===== config.mk =====
export PLATFORM = asap7
export DESIGN_NAME = stc_dbuffer_drain_flat
export DESIGN_NICKNAME = d
export VERILOG_FILES = /design/src/rtl/stc_dbuffer_drain_if.sv /design/src/rtl/stc_dbuffer_drain.sv /design/src/flat_wrapper.sv
export SDC_FILE = /design/constraint.sdc
export NUM_CORES = 1
export LEC_CHECK = 0
export ABC_AREA = 1
export BUFFER_PORTS_ARGS = -buffer_cell BUFx2_ASAP7_75t_R
export CAP_MARGIN = 40
export CELL_PAD_IN_SITES_DETAIL_PLACEMENT = 1
export CELL_PAD_IN_SITES_GLOBAL_PLACEMENT = 1
export CORE_AREA = 1.2 1.2 31.9 32.1
export CORNER = BC
export DETAILED_ROUTE_END_ITERATION = 12
export DIE_AREA = 0 0 33.1 33.3
export MAX_ROUTING_LAYER = M5
export PLACE_DENSITY = 0.9
export SYNTH_ARGS = -nofsm -noshare
export SYNTH_HDL_FRONTEND = slang
export SYNTH_SLANG_ARGS = --single-unit

===== constraint.sdc =====
# times in ps, capacitances in fF
create_clock -name clk -period 450 [get_ports clk]
set_input_delay 90 -clock clk [delete_from_list [all_inputs] [get_ports clk]]
set_output_delay 90 -clock clk [all_outputs]
set_load 1 [all_outputs]

===== src/rtl/stc_dbuffer_drain_if.sv =====
// stc_dbuffer_drain_if: D-buffer read port and memory write channel of the drain engine
//   rd_col    : column index to the buffer (master -> slave)
//   d_row     : buffer D_row_out, combinational in rd_col (slave -> master)
//   mem_valid : write beat valid (master -> slave)
//   mem_ready : memory accepts beat on valid && ready (slave -> master)
//   mem_addr  : byte address of the beat (master -> slave)
//   mem_data  : row data beat (master -> slave)
interface stc_dbuffer_drain_if #(
  parameter int N       = 16,
  parameter int DW_DATA = 16,
  parameter int DW_MEM  = 256,
  parameter int DW_COL  = 4,
  parameter int DW_ADDR = 32
);
  logic [DW_COL-1:0]    rd_col;
  logic [N*DW_DATA-1:0] d_row;
  logic                 mem_valid;
  logic                 mem_ready;
  logic [DW_ADDR-1:0]   mem_addr;
  logic [DW_MEM-1:0]    mem_data;
  modport master (output rd_col, mem_valid, mem_addr, mem_data, input d_row, mem_ready);
  modport slave (input rd_col, mem_valid, mem_addr, mem_data, output d_row, mem_ready);
endinterface


===== src/rtl/stc_dbuffer_drain.sv =====
// stc_dbuffer_drain: streams the M rows of the D accumulator buffer to memory, one row per beat
//   clk         : clock, rising edge
//   reset       : asynchronous active-low reset
//   start_i     : one-cycle drain request, honoured only when idle
//   base_addr_i : byte address of row 0, sampled on accepted start
//   busy_o      : drain in progress (cycle after start through done cycle)
//   done_o      : one-cycle pulse after the final beat is accepted
//   bus         : buffer column read port and valid/ready memory write channel
module stc_dbuffer_drain #(
  parameter int N       = 16,
  parameter int M       = 16,
  parameter int DW_DATA = 16,
  parameter int DW_MEM  = 256,
  parameter int DW_COL  = 4,
  parameter int DW_ADDR = 32
) (
  input  logic                clk,
  input  logic                reset,
  input  logic                start_i,
  input  logic [DW_ADDR-1:0]  base_addr_i,
  output logic                busy_o,
  output logic                done_o,
  stc_dbuffer_drain_if.master bus
);
  typedef enum logic [1:0] {IDLE, READ, FLUSH, DONE} state_t;
  localparam logic [DW_ADDR-1:0] STRIDE = DW_ADDR'(DW_MEM / 8);
  localparam logic [DW_COL-1:0]  LAST   = DW_COL'(M - 1);
  if (DW_MEM != N * DW_DATA) begin : g_bad_width
    $fatal(1, "stc_dbuffer_drain: DW_MEM must equal N*DW_DATA");
  end
  if ((1 << DW_COL) < M) begin : g_bad_col
    $fatal(1, "stc_dbuffer_drain: DW_COL too narrow for M");
  end
  state_t              state_q, state_d;
  logic [DW_COL-1:0]   rd_row_q, rd_row_d;
  logic [DW_ADDR-1:0]  base_q, base_d;
  logic [DW_MEM-1:0]   head_data_q, head_data_d, tail_data_q, tail_data_d;
  logic [DW_ADDR-1:0]  head_addr_q, head_addr_d, tail_addr_q, tail_addr_d;
  logic                head_v_q, head_v_d, tail_v_q, tail_v_d;
  logic                pop, push, head_load, from_tail, from_new, tail_load;
  logic [DW_ADDR-1:0]  new_addr;
  // Two-register FIFO: head feeds the memory channel directly, tail is the overflow slot.
  // A push is allowed when full only if the head is popped the same cycle.
  assign pop       = head_v_q && bus.mem_ready;
  assign push      = (state_q == READ) && (!(head_v_q && tail_v_q) || pop);
  assign new_addr  = base_q + DW_ADDR'(rd_row_q) * STRIDE;
  assign head_load = !head_v_q || pop;
  assign from_tail = head_load && tail_v_q;
  assign from_new  = head_load && !tail_v_q && push;
  assign tail_load = push && !from_new;
  // Head data/address hold their last values when the FIFO drains empty.
  assign head_data_d = from_tail ? tail_data_q : (from_new ? bus.d_row : head_data_q);
  assign head_addr_d = from_tail ? tail_addr_q : (from_new ? new_addr : head_addr_q);
  assign head_v_d    = head_load ? (tail_v_q || push) : 1'b1;
  assign tail_data_d = tail_load ? bus.d_row : tail_data_q;
  assign tail_addr_d = tail_load ? new_addr : tail_addr_q;
  assign tail_v_d    = tail_load ? 1'b1 : (from_tail ? 1'b0 : tail_v_q);
  always_comb begin
    state_d  = state_q;
    rd_row_d = rd_row_q;
    base_d   = base_q;
    case (state_q)
      IDLE: if (start_i) begin
        state_d  = READ;
        base_d   = base_addr_i;
        rd_row_d = '0;
      end
      READ: if (push) begin
        if (rd_row_q == LAST) state_d = FLUSH;
        else rd_row_d = rd_row_q + DW_COL'(1);
      end
      FLUSH: if (!tail_v_q && head_load) state_d = DONE;
      default: state_d = IDLE;
    endcase
  end
  always_ff @(posedge clk or negedge reset) begin
    if (!reset) begin
      state_q     <= IDLE;
      rd_row_q    <= '0;
      base_q      <= '0;
      head_data_q <= '0;
      head_addr_q <= '0;
      head_v_q    <= 1'b0;
      tail_data_q <= '0;
      tail_addr_q <= '0;
      tail_v_q    <= 1'b0;
    end else begin
      state_q     <= state_d;
      rd_row_q    <= rd_row_d;
      base_q      <= base_d;
      head_data_q <= head_data_d;
      head_addr_q <= head_addr_d;
      head_v_q    <= head_v_d;
      tail_data_q <= tail_data_d;
      tail_addr_q <= tail_addr_d;
      tail_v_q    <= tail_v_d;
    end
  end
  assign busy_o        = state_q != IDLE;
  assign done_o        = state_q == DONE;
  assign bus.rd_col    = rd_row_q;
  assign bus.mem_valid = head_v_q;
  assign bus.mem_addr  = head_addr_q;
  assign bus.mem_data  = head_data_q;
endmodule


===== src/flat_wrapper.sv =====
// flat-port wrapper written by rule: the top's interface ports become plain ports
module stc_dbuffer_drain_flat 
#(
  parameter int N       = 16,
  parameter int M       = 16,
  parameter int DW_DATA = 16,
  parameter int DW_MEM  = 256,
  parameter int DW_COL  = 4,
  parameter int DW_ADDR = 32
)
  (clk, reset, start_i, base_addr_i, busy_o, done_o, bus_rd_col, bus_mem_valid, bus_mem_addr, bus_mem_data, bus_d_row, bus_mem_ready);
  stc_dbuffer_drain_if #(.N(N), .DW_DATA(DW_DATA), .DW_MEM(DW_MEM), .DW_COL(DW_COL), .DW_ADDR(DW_ADDR)) bus_i ();
  input  logic clk;
  input  logic reset;
  input  logic start_i;
  input  logic [DW_ADDR-1:0] base_addr_i;
  output logic busy_o;
  output logic done_o;
  output wire logic [$bits(bus_i.rd_col)-1:0] bus_rd_col;
  output wire logic [$bits(bus_i.mem_valid)-1:0] bus_mem_valid;
  output wire logic [$bits(bus_i.mem_addr)-1:0] bus_mem_addr;
  output wire logic [$bits(bus_i.mem_data)-1:0] bus_mem_data;
  input wire logic [$bits(bus_i.d_row)-1:0] bus_d_row;
  input wire logic [$bits(bus_i.mem_ready)-1:0] bus_mem_ready;
  assign bus_rd_col = bus_i.rd_col;
  assign bus_mem_valid = bus_i.mem_valid;
  assign bus_mem_addr = bus_i.mem_addr;
  assign bus_mem_data = bus_i.mem_data;
  assign bus_i.d_row = bus_d_row;
  assign bus_i.mem_ready = bus_mem_ready;
  stc_dbuffer_drain #(.N(N), .M(M), .DW_DATA(DW_DATA), .DW_MEM(DW_MEM), .DW_COL(DW_COL), .DW_ADDR(DW_ADDR)) u_core (.clk(clk), .reset(reset), .start_i(start_i), .base_addr_i(base_addr_i), .busy_o(busy_o), .done_o(done_o), .bus(bus_i));
endmodule

# Word level (Yosys, flattened, before mapping)
# Index checks and enable logic that the tools add are counted.
# word_totals
reg_bits	616
input_bits	292
output_inout_bits	295
wordCells	58
# classes
n_addsub	2
eq_ne	9
n_mux	16
reduce_logical	22
# op_table
operator	count
$mux 256	2
$mux 32	2
$add 32x9->32	1
$mux 4	3
$mux 2	4
$pmux 4 s2	1
$reduce_and 4->1	2
$reduce_bool 2->1	4
$logic_and 1x1->1	7
$ne 2x2->1 const B	3
$pmux 2 s3	1
$add 4x1->4 const B	1
$eq 2x2->1 const B	2
$eq 4x4->1 const B	1
$logic_not 1->1	4
$ne 2x1->1 const B	2
$logic_or 1x1->1	3
$mux 1	3
$eq 2x1->1 const B	1
$logic_not 2->1	1
$reduce_and 2->1	1

# Depth between registers and ports, before layout
# Gate-level depths: netlist of run 1.
# logic_depth
word_depth	8
mapped_depth	11
mapped_depth_nobuf	11

# Least setup slack after synthesis of run 1
# OpenSTA, ideal clock, no wires.
# synth_timing
path_kind	reg2reg
start	register u_core.rd_row_q[0], in the netlist u_core.bus.rd_col[0]
end	register u_core.tail_addr_q[31]
setup_time_ps	14.9
arrival_time_ps	234.3
required_ps	435.1
path_slack_ps	200.9
stages_incl_launch_ff	12
n_path_buf	0
synth_period_minus_slack_ps	249.1
path_cell_list	DFFASRHQNx1 INVx1 NAND2x1 INVx1 FAx1 INVx1 NAND3x1 AOI21x1 NAND2x2 OA21x2 OAI21x1 NAND2x2
# synth_between
elab_chain_cells	1
# synth_rtl
element	line_no	text
from (decl)	stc_dbuffer_drain.sv:35	logic [DW_COL-1:0] rd_row_q, rd_row_d;
from (signal assigned)	stc_dbuffer_drain.sv:89	rd_row_q <= rd_row_d;
$add 32x9->32	stc_dbuffer_drain.sv:46	assign new_addr = base_q + DW_ADDR'(rd_row_q) * STRIDE;
to (signal assigned)	stc_dbuffer_drain.sv:95	tail_addr_q <= tail_addr_d;
to (decl)	stc_dbuffer_drain.sv:38	logic [DW_ADDR-1:0] head_addr_q, head_addr_d, tail_addr_q, tail_addr_d;
# Every way passes these cells.
# A chain may end at the register's enable or synchronous reset.

# Final worst setup path of run 1
# layout_timing
start	register u_core.tail_v_q
end	register u_core.head_data_q[37], in the netlist u_core.bus.mem_data[37]
# layout_between
elab_chain_cells	6
elab_cells_between_ends	10
cone_classes	1 x mux; 9 x reduce/logical
# layout_rtl
element	line_no	text
from (decl)	stc_dbuffer_drain.sv:39	logic head_v_q, head_v_d, tail_v_q, tail_v_d;
from (signal assigned)	stc_dbuffer_drain.sv:96	tail_v_q <= tail_v_d;
$logic_and 1x1->1	stc_dbuffer_drain.sv:45	assign push = (state_q == READ) && (!(head_v_q && tail_v_q) || pop);
$logic_not 1->1	stc_dbuffer_drain.sv:45	
$logic_or 1x1->1	stc_dbuffer_drain.sv:45	
$logic_and 1x1->1	stc_dbuffer_drain.sv:45	
$logic_and 1x1->1	stc_dbuffer_drain.sv:49	assign from_new = head_load && !tail_v_q && push;
$reduce_bool 2->1 (no source line)	-	
to (signal assigned)	stc_dbuffer_drain.sv:91	head_data_q <= head_data_d;
to (decl)	stc_dbuffer_drain.sv:37	logic [DW_MEM-1:0] head_data_q, head_data_d, tail_data_q, tail_data_d;
# Parallel ways exist; a longest one is shown, timed or not.

==> impl_metrics.env, run 1 <==
export IMPL_pin_count=587
export IMPL_cts_root_buf="BUFx8"
export IMPL_max_freq_ghz=2.876
export IMPL_cts_tree="built"
export IMPL_die_h_um=33.30
export IMPL_grt_remaining_overflow=0
export IMPL_numPortBuffers=586
export IMPL_synth_top_area_share_pct=55.64
export IMPL_path_class="reg2reg"
export IMPL_area_growth_pct=19.61
export IMPL_coreArea_um2=934.2
export IMPL_grt_setup_unrepaired="false"
export IMPL_cp_start_kind="register"
export IMPL_ys_seq_area_share_pct=55.64
export IMPL_min_period_ps=347.8
export IMPL_place_ws_ps=87.48
export IMPL_max_cap_violations=0
export IMPL_max_slew_margin_rel_pct=37.33
export IMPL_crit_arrival_ps=404
export IMPL_fin_setup_tns_ps=0
export IMPL_insertion_delay_ps=73
export IMPL_outcome="finished, final reports clean"
export IMPL_tightest_slew_ps=200.5
export IMPL_crit_chain="INVx2, NOR2x1, AND2x2, INVx4, BUFx6f, OA211x2"
export IMPL_powerDensity_mw_per_mm2=22410
export IMPL_endpoint_kind="register"
export IMPL_std_cell_rows=113
export IMPL_syn_instance_count=2743
export IMPL_synth_common_cells="DFFASRHQNx1 (616), NAND2x1 (532), INVx1 (351), NOR2x1 (349), AO21x1 (321)"
export IMPL_drive_above_1_share_pct=25.92
export IMPL_synth_seq_cells=616
export IMPL_fin_area_um2=502.0
export IMPL_final_setup_worst_slack_ps=102.2
export IMPL_post_cts_resized=0
export IMPL_crit_required_ps=506
export IMPL_gp_congestion=0.6166
export IMPL_synth_ff_type="DFFASRHQNx1"
export IMPL_yosysUniqueCellTypes=37
export IMPL_hold_buffers=0
export IMPL_grt_max_degree=100
export IMPL_crit_buf_inv=3
export IMPL_p_leak_nw=228.5
export IMPL_diodes=0
export IMPL_vias_per_cell=7.000
export IMPL_clkSinkCount=616
export IMPL_start_util_pct=44.93
export IMPL_clk_path_buf_depth=3
export IMPL_ant_nets=0
export IMPL_grt_usage_pct=14.49
export IMPL_fin_crit_sh_pct=77.28
export IMPL_clk_pin_slew_ps=14
export IMPL_yosys_warnings=1
export IMPL_finClkSkew_ps=9.130
export IMPL_dr_wl_m4_um=1136
export IMPL_htreeDepth=2
export IMPL_post_synth_top_count_cell="DFFASRHQNx1"
export IMPL_postCtsSetupBuffers=0
export IMPL_drtPass1Iterations=6
export IMPL_hold_path_class="in2async"
export IMPL_place_area_um2=488.1
export IMPL_routed_wl_um=10450
export IMPL_nFillCells=6337
export IMPL_synthTopCellsByArea="DFFASRHQNx1 (56%), NAND2x1 (11%), NOR2x1 (7.3%)"
export IMPL_async_flop_share_pct=100.0
export IMPL_synth_avg_cell_area_um2=0.1530
export IMPL_setup_viol=0
export IMPL_routed_wl_m3_um=5280
export IMPL_crit_fanout=56
export IMPL_cp_slowest_cell="DFFASRHQNx1"
export IMPL_netlist_area_um2=419.7
export IMPL_die_area_mm2=0.001102
export IMPL_path_delay_family="buffers and inverters"
export IMPL_hold_viol=0
export IMPL_worst_ir_drop_vdd_uv=5671
export IMPL_synth_top_cell_by_area="DFFASRHQNx1"
export IMPL_holdWs_ps=24.51
export IMPL_die_x_um=33.10
export IMPL_highest_layer="M5"
export IMPL_drcViolationCount=0
export IMPL_utilization_pct=53.74
export IMPL_nets=4170
export IMPL_drt_m2_wl_um=3571
export IMPL_grt_pass1_wl_um=15920
export IMPL_critPathMaxStageDelay_ps=54
export IMPL_dp_hpwl_um=7697
export IMPL_drt_iter0_markers=647
export IMPL_cts_buffers=34
export IMPL_grt_pass1_vias=27820
export IMPL_maxSlewViolCount=0
export IMPL_via_count=29280
export IMPL_wire_per_inst_um=2.499
[flip-flops by register name, summed over array words and instances, names as in the netlist]
signal,flops
u_core.bus.mem_data,256
u_core.tail_data_q,256
u_core.base_q,32
u_core.bus.mem_addr,32
u_core.tail_addr_q,32
u_core.bus.rd_col,4
u_core.state_q,2
u_core.bus.mem_valid,1
u_core.tail_v_q,1
[routing by layer]
layer / global-route usage, % / up-vias
M4: 3.228 / 411
M7: - / -
M6: - / 0
M5: 2.801 / 0
M3: 23.50 / 1935
M2: 24.85 / 16560
M1: - / 10380
[worst reg2reg max path, stage by stage (launching register included)]
cell and delay [ps]:
DFFASRHQNx1 54, INVx2 24, NOR2x1 26, AND2x2 47
INVx4 60, BUFx6f 62, OA211x2 59
[placed cells by master (no fill, tap or decap), types with 3 or more instances in the layout]
cell           n
XOR2x2        12
OR4x1          3
BUFx12         4
NAND2x1      532
BUFx2        593
TIEHIx1      616
BUFx3         38
OAI21x1       33
INVx1        351
AO32x1         7
AOI22x1       15
NOR2x1       348
AND3x1         9
AO21x1       320
OA21x2         6
AO221x1       11
DFFASRHQNx1  616
BUFx8         12
BUFx16f       31
AOI21x1       14
NOR2x2         4
BUFx6f        22
OA211x2      255
INVx5          3
NAND3x1        5
NAND2x2        6
AND2x2        10
[kinds of logic after synthesis]
logic type,Yosys count,synth area share [%]
compound gates,666,16.45
fa+ha+maj,1,0.04863
buf+inv,518,7.646
other cells,1,0.01042
xor+xnor,16,0.6184
simple gates,925,19.59
flops,616,55.64
[path summary, 6_finish.rpt]
kind | startpoint | to | slack, ps | depth (start not counted)
setup / recovery | u_core.tail_v_q$_DFFE_PN0P_ | u_core.bus.mem_data[37]$_DFFE_PN0P_ | 102 | 6
hold / removal | reset | u_core.tail_data_q[25]$_DFFE_PN0P_ | 25 | 1
setup reg to reg | u_core.tail_v_q$_DFFE_PN0P_ | u_core.bus.mem_data[37]$_DFFE_PN0P_ | 102 | 6
hold reg to reg | u_core.tail_addr_q[21]$_DFFE_PN0P_ | u_core.bus.mem_addr[21]$_DFFE_PN0P_ | 47 | 3
max in group asynchronous | reset | u_core.bus.mem_data[129]$_DFFE_PN0P_ | 292 | 2
min in group clk | base_addr_i[25] | u_core.base_q[25]$_DFFE_PN0P_ | 28 | 2
[final cells by class]
cell class	instances	area, µm²	share of cell area [%]
clock buffer	53	13.06	2.602
clock inverter	6	0.8748	0.1743
inverter	354	15.56	3.099
multi-input combinational	1608	154.1	30.70
sequential	616	233.5	46.51
tap	283	8.252	1.644
tie	616	26.94	5.367
timing repair buffer	647	49.67	9.895
[where the power goes]
group | internal, W | leakage (nW) | total (W) | switching (W)
combinational | 0.00257 | 143 | 0.00516 | 0.00260
clock | 0.000812 | 13.3 | 0.00154 | 0.000730
sequential | 0.00367 | 72.5 | 0.00455 | 0.000872
total | 0.00705 | 229 | 0.0113 | 0.00420
[through the flow]
| stage | cells | total power, W |
|---|---|---|
| floorplan | 3358 | 0.008647 |
| global placement | 4123 | 0.009598 |
| detailed placement | 4124 | 0.009713 |
| CTS | 4183 | 0.01126 |
| global route | 4183 | 0.01161 |
| finish | 4183 | 0.01125 |
Power figures use the tool's default switching activity.
==> run 2: changes to the inputs <==
Clock period 450 ps to 340 ps, I/O delays scaled along.
==> run 2 against run 1 <==
Worst setup slack lost 46 ps. Total power rose by 34%. Maximum frequency increased by 22%. Via count rose by 1.4%. Register-to-register slack worse by 46 ps. Worst hold slack got worse by 19 ps. Global-route usage is 0.54 points higher. Critical path type unchanged. Highest routed layer unchanged.
==> impl_metrics.env, run 2 (synthesized netlist as in run 1, its figures left out) <==
export IMPL_outcome="finished, final reports clean"
export IMPL_dp_hpwl_um=7938
export IMPL_fin_crit_sh_pct=83.53
export IMPL_place_ws_ps=62.59
export IMPL_worst_ir_drop_vdd_uv=8286
export IMPL_crit_chain="INVx1, NOR2x2, INVx2, AO21x2, NOR2x2, BUFx6f, NOR2x1, AO21x1"
export IMPL_clk_path_buf_depth=3
export IMPL_htreeDepth=2
export IMPL_dp_cells=4146
export IMPL_grt_remaining_overflow=0
export IMPL_hold_viol=0
export IMPL_clkSinkCount=616
export IMPL_final_cell_mix="BUFx2 (622), DFFASRHQNx1 (616), TIEHIx1 (616), NAND2x1 (532), INVx1 (351)"
export IMPL_numPortBuffers=586
export IMPL_cts_buffers=34
export IMPL_gp_congestion=0.6164
export IMPL_die_x_um=33.10
export IMPL_max_slew_margin_rel_pct=45.22
export IMPL_nFillCells=6327
export IMPL_maxSlewViolCount=0
export IMPL_fin_area_um2=508.4
export IMPL_grt_max_degree=89
export IMPL_coreArea_um2=934.2
export IMPL_place_area_um2=491.1
export IMPL_vias_per_cell=7.006
export IMPL_final_setup_worst_slack_ps=56.01
export IMPL_cp_slowest_cell="DFFASRHQNx1"
export IMPL_drcViolationCount=0
export IMPL_min_period_ps=284.0
export IMPL_p_leak_nw=233.5
export IMPL_drtPass1Iterations=4
export IMPL_max_cap_violations=0
export IMPL_hold_path_class="in2reg"
export IMPL_start_util_pct=44.93
export IMPL_critPathMaxStageDelay_ps=52
export IMPL_powerDensity_mw_per_mm2=29560
export IMPL_crit_fanout=62
export IMPL_clk_pin_slew_ps=21
export IMPL_die_area_mm2=0.001102
export IMPL_nets=4227
export IMPL_cp_start_kind="register"
export IMPL_die_h_um=33.30
export IMPL_insertion_delay_ps=72
export IMPL_cts_tree="built"
export IMPL_grt_pass1_wl_um=16470
export IMPL_post_cts_resized=0
export IMPL_std_cell_rows=113
export IMPL_drt_iter0_markers=776
export IMPL_routed_wl_um=10820
export IMPL_cp_common_cell="NOR2x2"
export IMPL_grt_setup_unrepaired="false"
export IMPL_tightest_slew_ps=175.3
export IMPL_ant_nets=0
export IMPL_drive_above_1_share_pct=26.99
export IMPL_fin_setup_tns_ps=0
export IMPL_path_class="reg2reg"
export IMPL_grt_pass1_vias=28460
export IMPL_area_growth_pct=21.15
export IMPL_diodes=0
export IMPL_endpoint_kind="register"
export IMPL_max_freq_ghz=3.521
export IMPL_crit_arrival_ps=338
export IMPL_final_common_cell="BUFx2"
export IMPL_cts_root_buf="BUFx8"
export IMPL_setup_viol=0
export IMPL_pin_count=587
export IMPL_grt_usage_pct=15.03
export IMPL_final_cells=4240
export IMPL_via_count=29700
export IMPL_finClkSkew_ps=7.921
export IMPL_wire_per_inst_um=2.551
export IMPL_crit_required_ps=394
==> run 2: cell types whose count changed in the layout (fill, tap and decap cells not counted) <==
cell / delta
BUFx2: +29
BUFx6f: +4
INVx5: -2
BUFx24: +3
BUFx3: +16
INVx8: -1
BUFx16f: +1
CKINVDCx5p33: +2
INVx4: +3
INVx3: +2
==> run 2: worst max-delay path, delay by kind of cell (launching register included) <==
family	cells	cell delay (ps)
AO/OA/AOI/OAI	2	35
flip-flops	1	52
buffers and inverters	3	62
AND/OR/NAND/NOR	3	55
==> run 2: path summary, 6_finish.rpt <==
kind	startpoint	end	slack (ps)	depth (start not counted)
min in group asynchronous	reset	u_core.tail_data_q[16]$_DFFE_PN0P_	7	2
max in group asynchronous	reset	u_core.bus.mem_data[148]$_DFFE_PN0P_	202	3
worst max register to register	u_core.state_q[1]$_DFFE_PN0P_	u_core.tail_data_q[150]$_DFFE_PN0P_	56	8
worst min-delay path	bus_d_row[147]	u_core.tail_data_q[147]$_DFFE_PN0P_	6	2
worst min register to register	u_core.tail_addr_q[16]$_DFFE_PN0P_	u_core.bus.mem_addr[16]$_DFFE_PN0P_	46	3
worst max-delay path	u_core.state_q[1]$_DFFE_PN0P_	u_core.tail_data_q[150]$_DFFE_PN0P_	56	8
==> run 2: layer usage <==
metal,wire length [µm],GRT usage [%],part of all wire (%)
M5,476,2.848,4.4
M6,0,-,0
M2,3576,25.46,33
M4,1241,3.238,11
M3,5523,24.75,51
M7,0,-,0
==> run 2: through the flow <==
stage          utilization (%)  hold WS [ps]  total power [W]
3_5_place_dp             52.57         47.21          0.01293
3_3_place_gp             52.57         46.53          0.01277
4_1_cts                  54.43      0.009943          0.01505
2_1_floorplan                -         45.83          0.01144
6_report                 54.43         5.737          0.01503
5_1_grt                  54.43         1.155          0.01551
==> run 2: cell type report <==
class                           instances  area (µm²)  area share [%]
Multi-Input combinational cell       1608       154.1           30.32
Clock buffer                           49       13.27           2.609
Timing Repair Buffer                  704       55.20           10.86
Tie cell                              616       26.94           5.299
Sequential cell                       616       233.5           45.93
Inverter                              354       15.56           3.060
Tap cell                              283       8.252           1.623
Clock inverter                         10       1.575          0.3097
==> run 2: repair_timing <==
item                      in CTS  in global routing
hold buffers                  35                  0
setup buffers                  0                  0
hold endpoints to repair      54                  0
==> run 2: where the power goes <==
group | total, W | switching (W) | internal, W | leakage [nW]
Combinational | 0.00689 | 0.00344 | 0.00345 | 147
Clock | 0.00209 | 0.000983 | 0.00111 | 13.8
Sequential | 0.00605 | 0.00119 | 0.00486 | 72.5
==> run 3: changes to the inputs <==
Clock period 340 ps to 298 ps, I/O delays scaled along.
==> run 3 against run 2 <==
Final cell count is 9.4% higher. Sequential cell count stayed put. Clock power is 14% higher. Design area is 5.5% higher. Die area stayed put. Worst hold slack worse by 2.1 ps. Maximum frequency is 1.8% higher. Critical path type unchanged. Critical endpoint is now u_core.tail_data_q[54]$_DFFE_PN0P_. Largest power group unchanged.
==> impl_metrics.env, run 3 (synthesized netlist as in run 1, its figures left out) <==
export IMPL_outcome="finished, final reports clean"
export IMPL_nets=4625
export IMPL_grt_pass1_vias=31320
export IMPL_final_cells=4639
export IMPL_dp_cells=4146
export IMPL_max_freq_ghz=3.585
export IMPL_max_slew_margin_rel_pct=48.56
export IMPL_finClkSkew_ps=11.96
export IMPL_cp_slowest_cell="DFFASRHQNx1"
export IMPL_crit_chain="INVx1, NOR2x2, INVx2, AO21x2, NOR2x2, BUFx6f, NOR2x1, AO21x1"
export IMPL_drcViolationCount=0
export IMPL_hold_viol=0
export IMPL_pin_count=587
export IMPL_setup_viol=0
export IMPL_drtPass1Iterations=6
export IMPL_via_count=33590
export IMPL_cp_start_kind="register"
export IMPL_drt_iter0_markers=939
export IMPL_grt_max_degree=83
export IMPL_path_class="reg2reg"
export IMPL_fin_setup_tns_ps=0
export IMPL_crit_fanout=61
export IMPL_clkSinkCount=616
export IMPL_holdWs_ps=3.588
export IMPL_endpoint_kind="register"
export IMPL_hold_path_class="in2reg"
export IMPL_critPathMaxStageDelay_ps=53
export IMPL_std_cell_rows=113
export IMPL_min_period_ps=279.0
export IMPL_insertion_delay_ps=86
export IMPL_place_area_um2=490.7
export IMPL_coreArea_um2=934.2
export IMPL_vias_per_cell=7.242
export IMPL_final_setup_worst_slack_ps=19.02
export IMPL_routed_wl_um=13590
export IMPL_fin_area_um2=536.4
export IMPL_max_cap_violations=0
export IMPL_grt_usage_pct=18.08
export IMPL_crit_arrival_ps=343
export IMPL_cp_common_cell="NOR2x2"
export IMPL_maxSlewViolCount=0
export IMPL_wire_per_inst_um=2.929
export IMPL_clk_path_buf_depth=3
export IMPL_crit_required_ps=362
export IMPL_fin_crit_sh_pct=93.62
export IMPL_p_leak_nw=249.9
export IMPL_htreeDepth=1
export IMPL_grt_pass1_wl_um=19470
export IMPL_numPortBuffers=586
export IMPL_die_h_um=33.30
export IMPL_grt_setup_unrepaired="false"
export IMPL_final_common_cell="BUFx2"
export IMPL_post_cts_resized=0
export IMPL_start_util_pct=44.93
export IMPL_tightest_slew_ps=164.6
export IMPL_gp_congestion=0.6291
export IMPL_drive_above_1_share_pct=33.68
export IMPL_final_cell_mix="BUFx2 (1025), DFFASRHQNx1 (616), TIEHIx1 (616), NAND2x1 (532), INVx1 (351)"
export IMPL_cts_tree="built"
export IMPL_cts_root_buf="BUFx8"
export IMPL_cts_buffers=31
export IMPL_area_growth_pct=27.81
export IMPL_diodes=0
export IMPL_die_x_um=33.10
export IMPL_die_area_mm2=0.001102
export IMPL_place_ws_ps=32.68
export IMPL_worst_ir_drop_vdd_uv=9611
export IMPL_dp_hpwl_um=7951
export IMPL_clk_pin_slew_ps=16
export IMPL_grt_remaining_overflow=0
export IMPL_powerDensity_mw_per_mm2=32790
export IMPL_nFillCells=6542
export IMPL_ant_nets=0
## run 3: cell count changes in the layout (fill, tap and decap cells not counted), sizes merged
cell,previous run,this run
BUF,753,1155
INV,361,360
CKINVDC,3,1
## run 3: path summary, 6_finish.rpt
path,to,slack (ps),start,cells past startpoint
worst max-delay path,u_core.tail_data_q[54]$_DFFE_PN0P_,19,u_core.state_q[1]$_DFFE_PN0P_,8
worst min-delay path,u_core.tail_data_q[147]$_DFFE_PN0P_,4,bus_d_row[147],3
worst max register to register,u_core.tail_data_q[54]$_DFFE_PN0P_,19,u_core.state_q[1]$_DFFE_PN0P_,8
worst min register to register,u_core.bus.mem_addr[16]$_DFFE_PN0P_,46,u_core.tail_addr_q[16]$_DFFE_PN0P_,3
max in group asynchronous,u_core.bus.mem_data[130]$_DFFE_PN0P_,165,reset,4
min in group asynchronous,u_core.bus.mem_data[44]$_DFFE_PN0P_,26,reset,3
## run 3: routing by layer
layer	global-route usage (%)	vias up	wire, µm
M1	-	11290	-
M2	28.64	18880	4055
M3	31.97	2927	7356
M4	3.445	499	1612
M5	3.089	0	563
M6	-	0	0
M7	-	-	0
## run 3: repair_timing
action | CTS | global route
endpoints found under the hold margin | 563 | 15
hold buffers | 421 | 15
setup buffers | 0 | 0
## run 3: worst max-delay path, delay by kind of cell, from the launching register on
kind	cells	cell delay (ps)
buffers and inverters	3	65
AND/OR/NAND/NOR	3	62
flip-flops	1	53
AO/OA/AOI/OAI	2	34
## run 3: cell type report
cell class                      count  area, µm²  share of cell area [%]
Tap cell                          283      8.252                   1.538
Tie cell                          616      26.94                   5.023
Clock buffer                       50      13.06                   2.435
Inverter                          354      15.56                   2.900
Multi-Input combinational cell   1608      154.1                   28.74
Sequential cell                   616      233.5                   43.53
Timing Repair Buffer             1105      84.08                   15.68
Clock inverter                      7     0.8456                  0.1577
## run 3: power breakdown
group | switching, W | internal, W | total [W]
Clock | 0.00113 | 0.00126 | 0.00239
Sequential | 0.00142 | 0.00554 | 0.00696
Combinational | 0.00426 | 0.00398 | 0.00824
## run 3: per-stage QoR
step                      util (%)  power [W]
final                        57.42    0.01759
after global routing         57.42    0.01802
after CTS                    57.30    0.01718
after detailed placement     52.53    0.01471
after global placement       52.53    0.01454
after floorplan                  -    0.01306
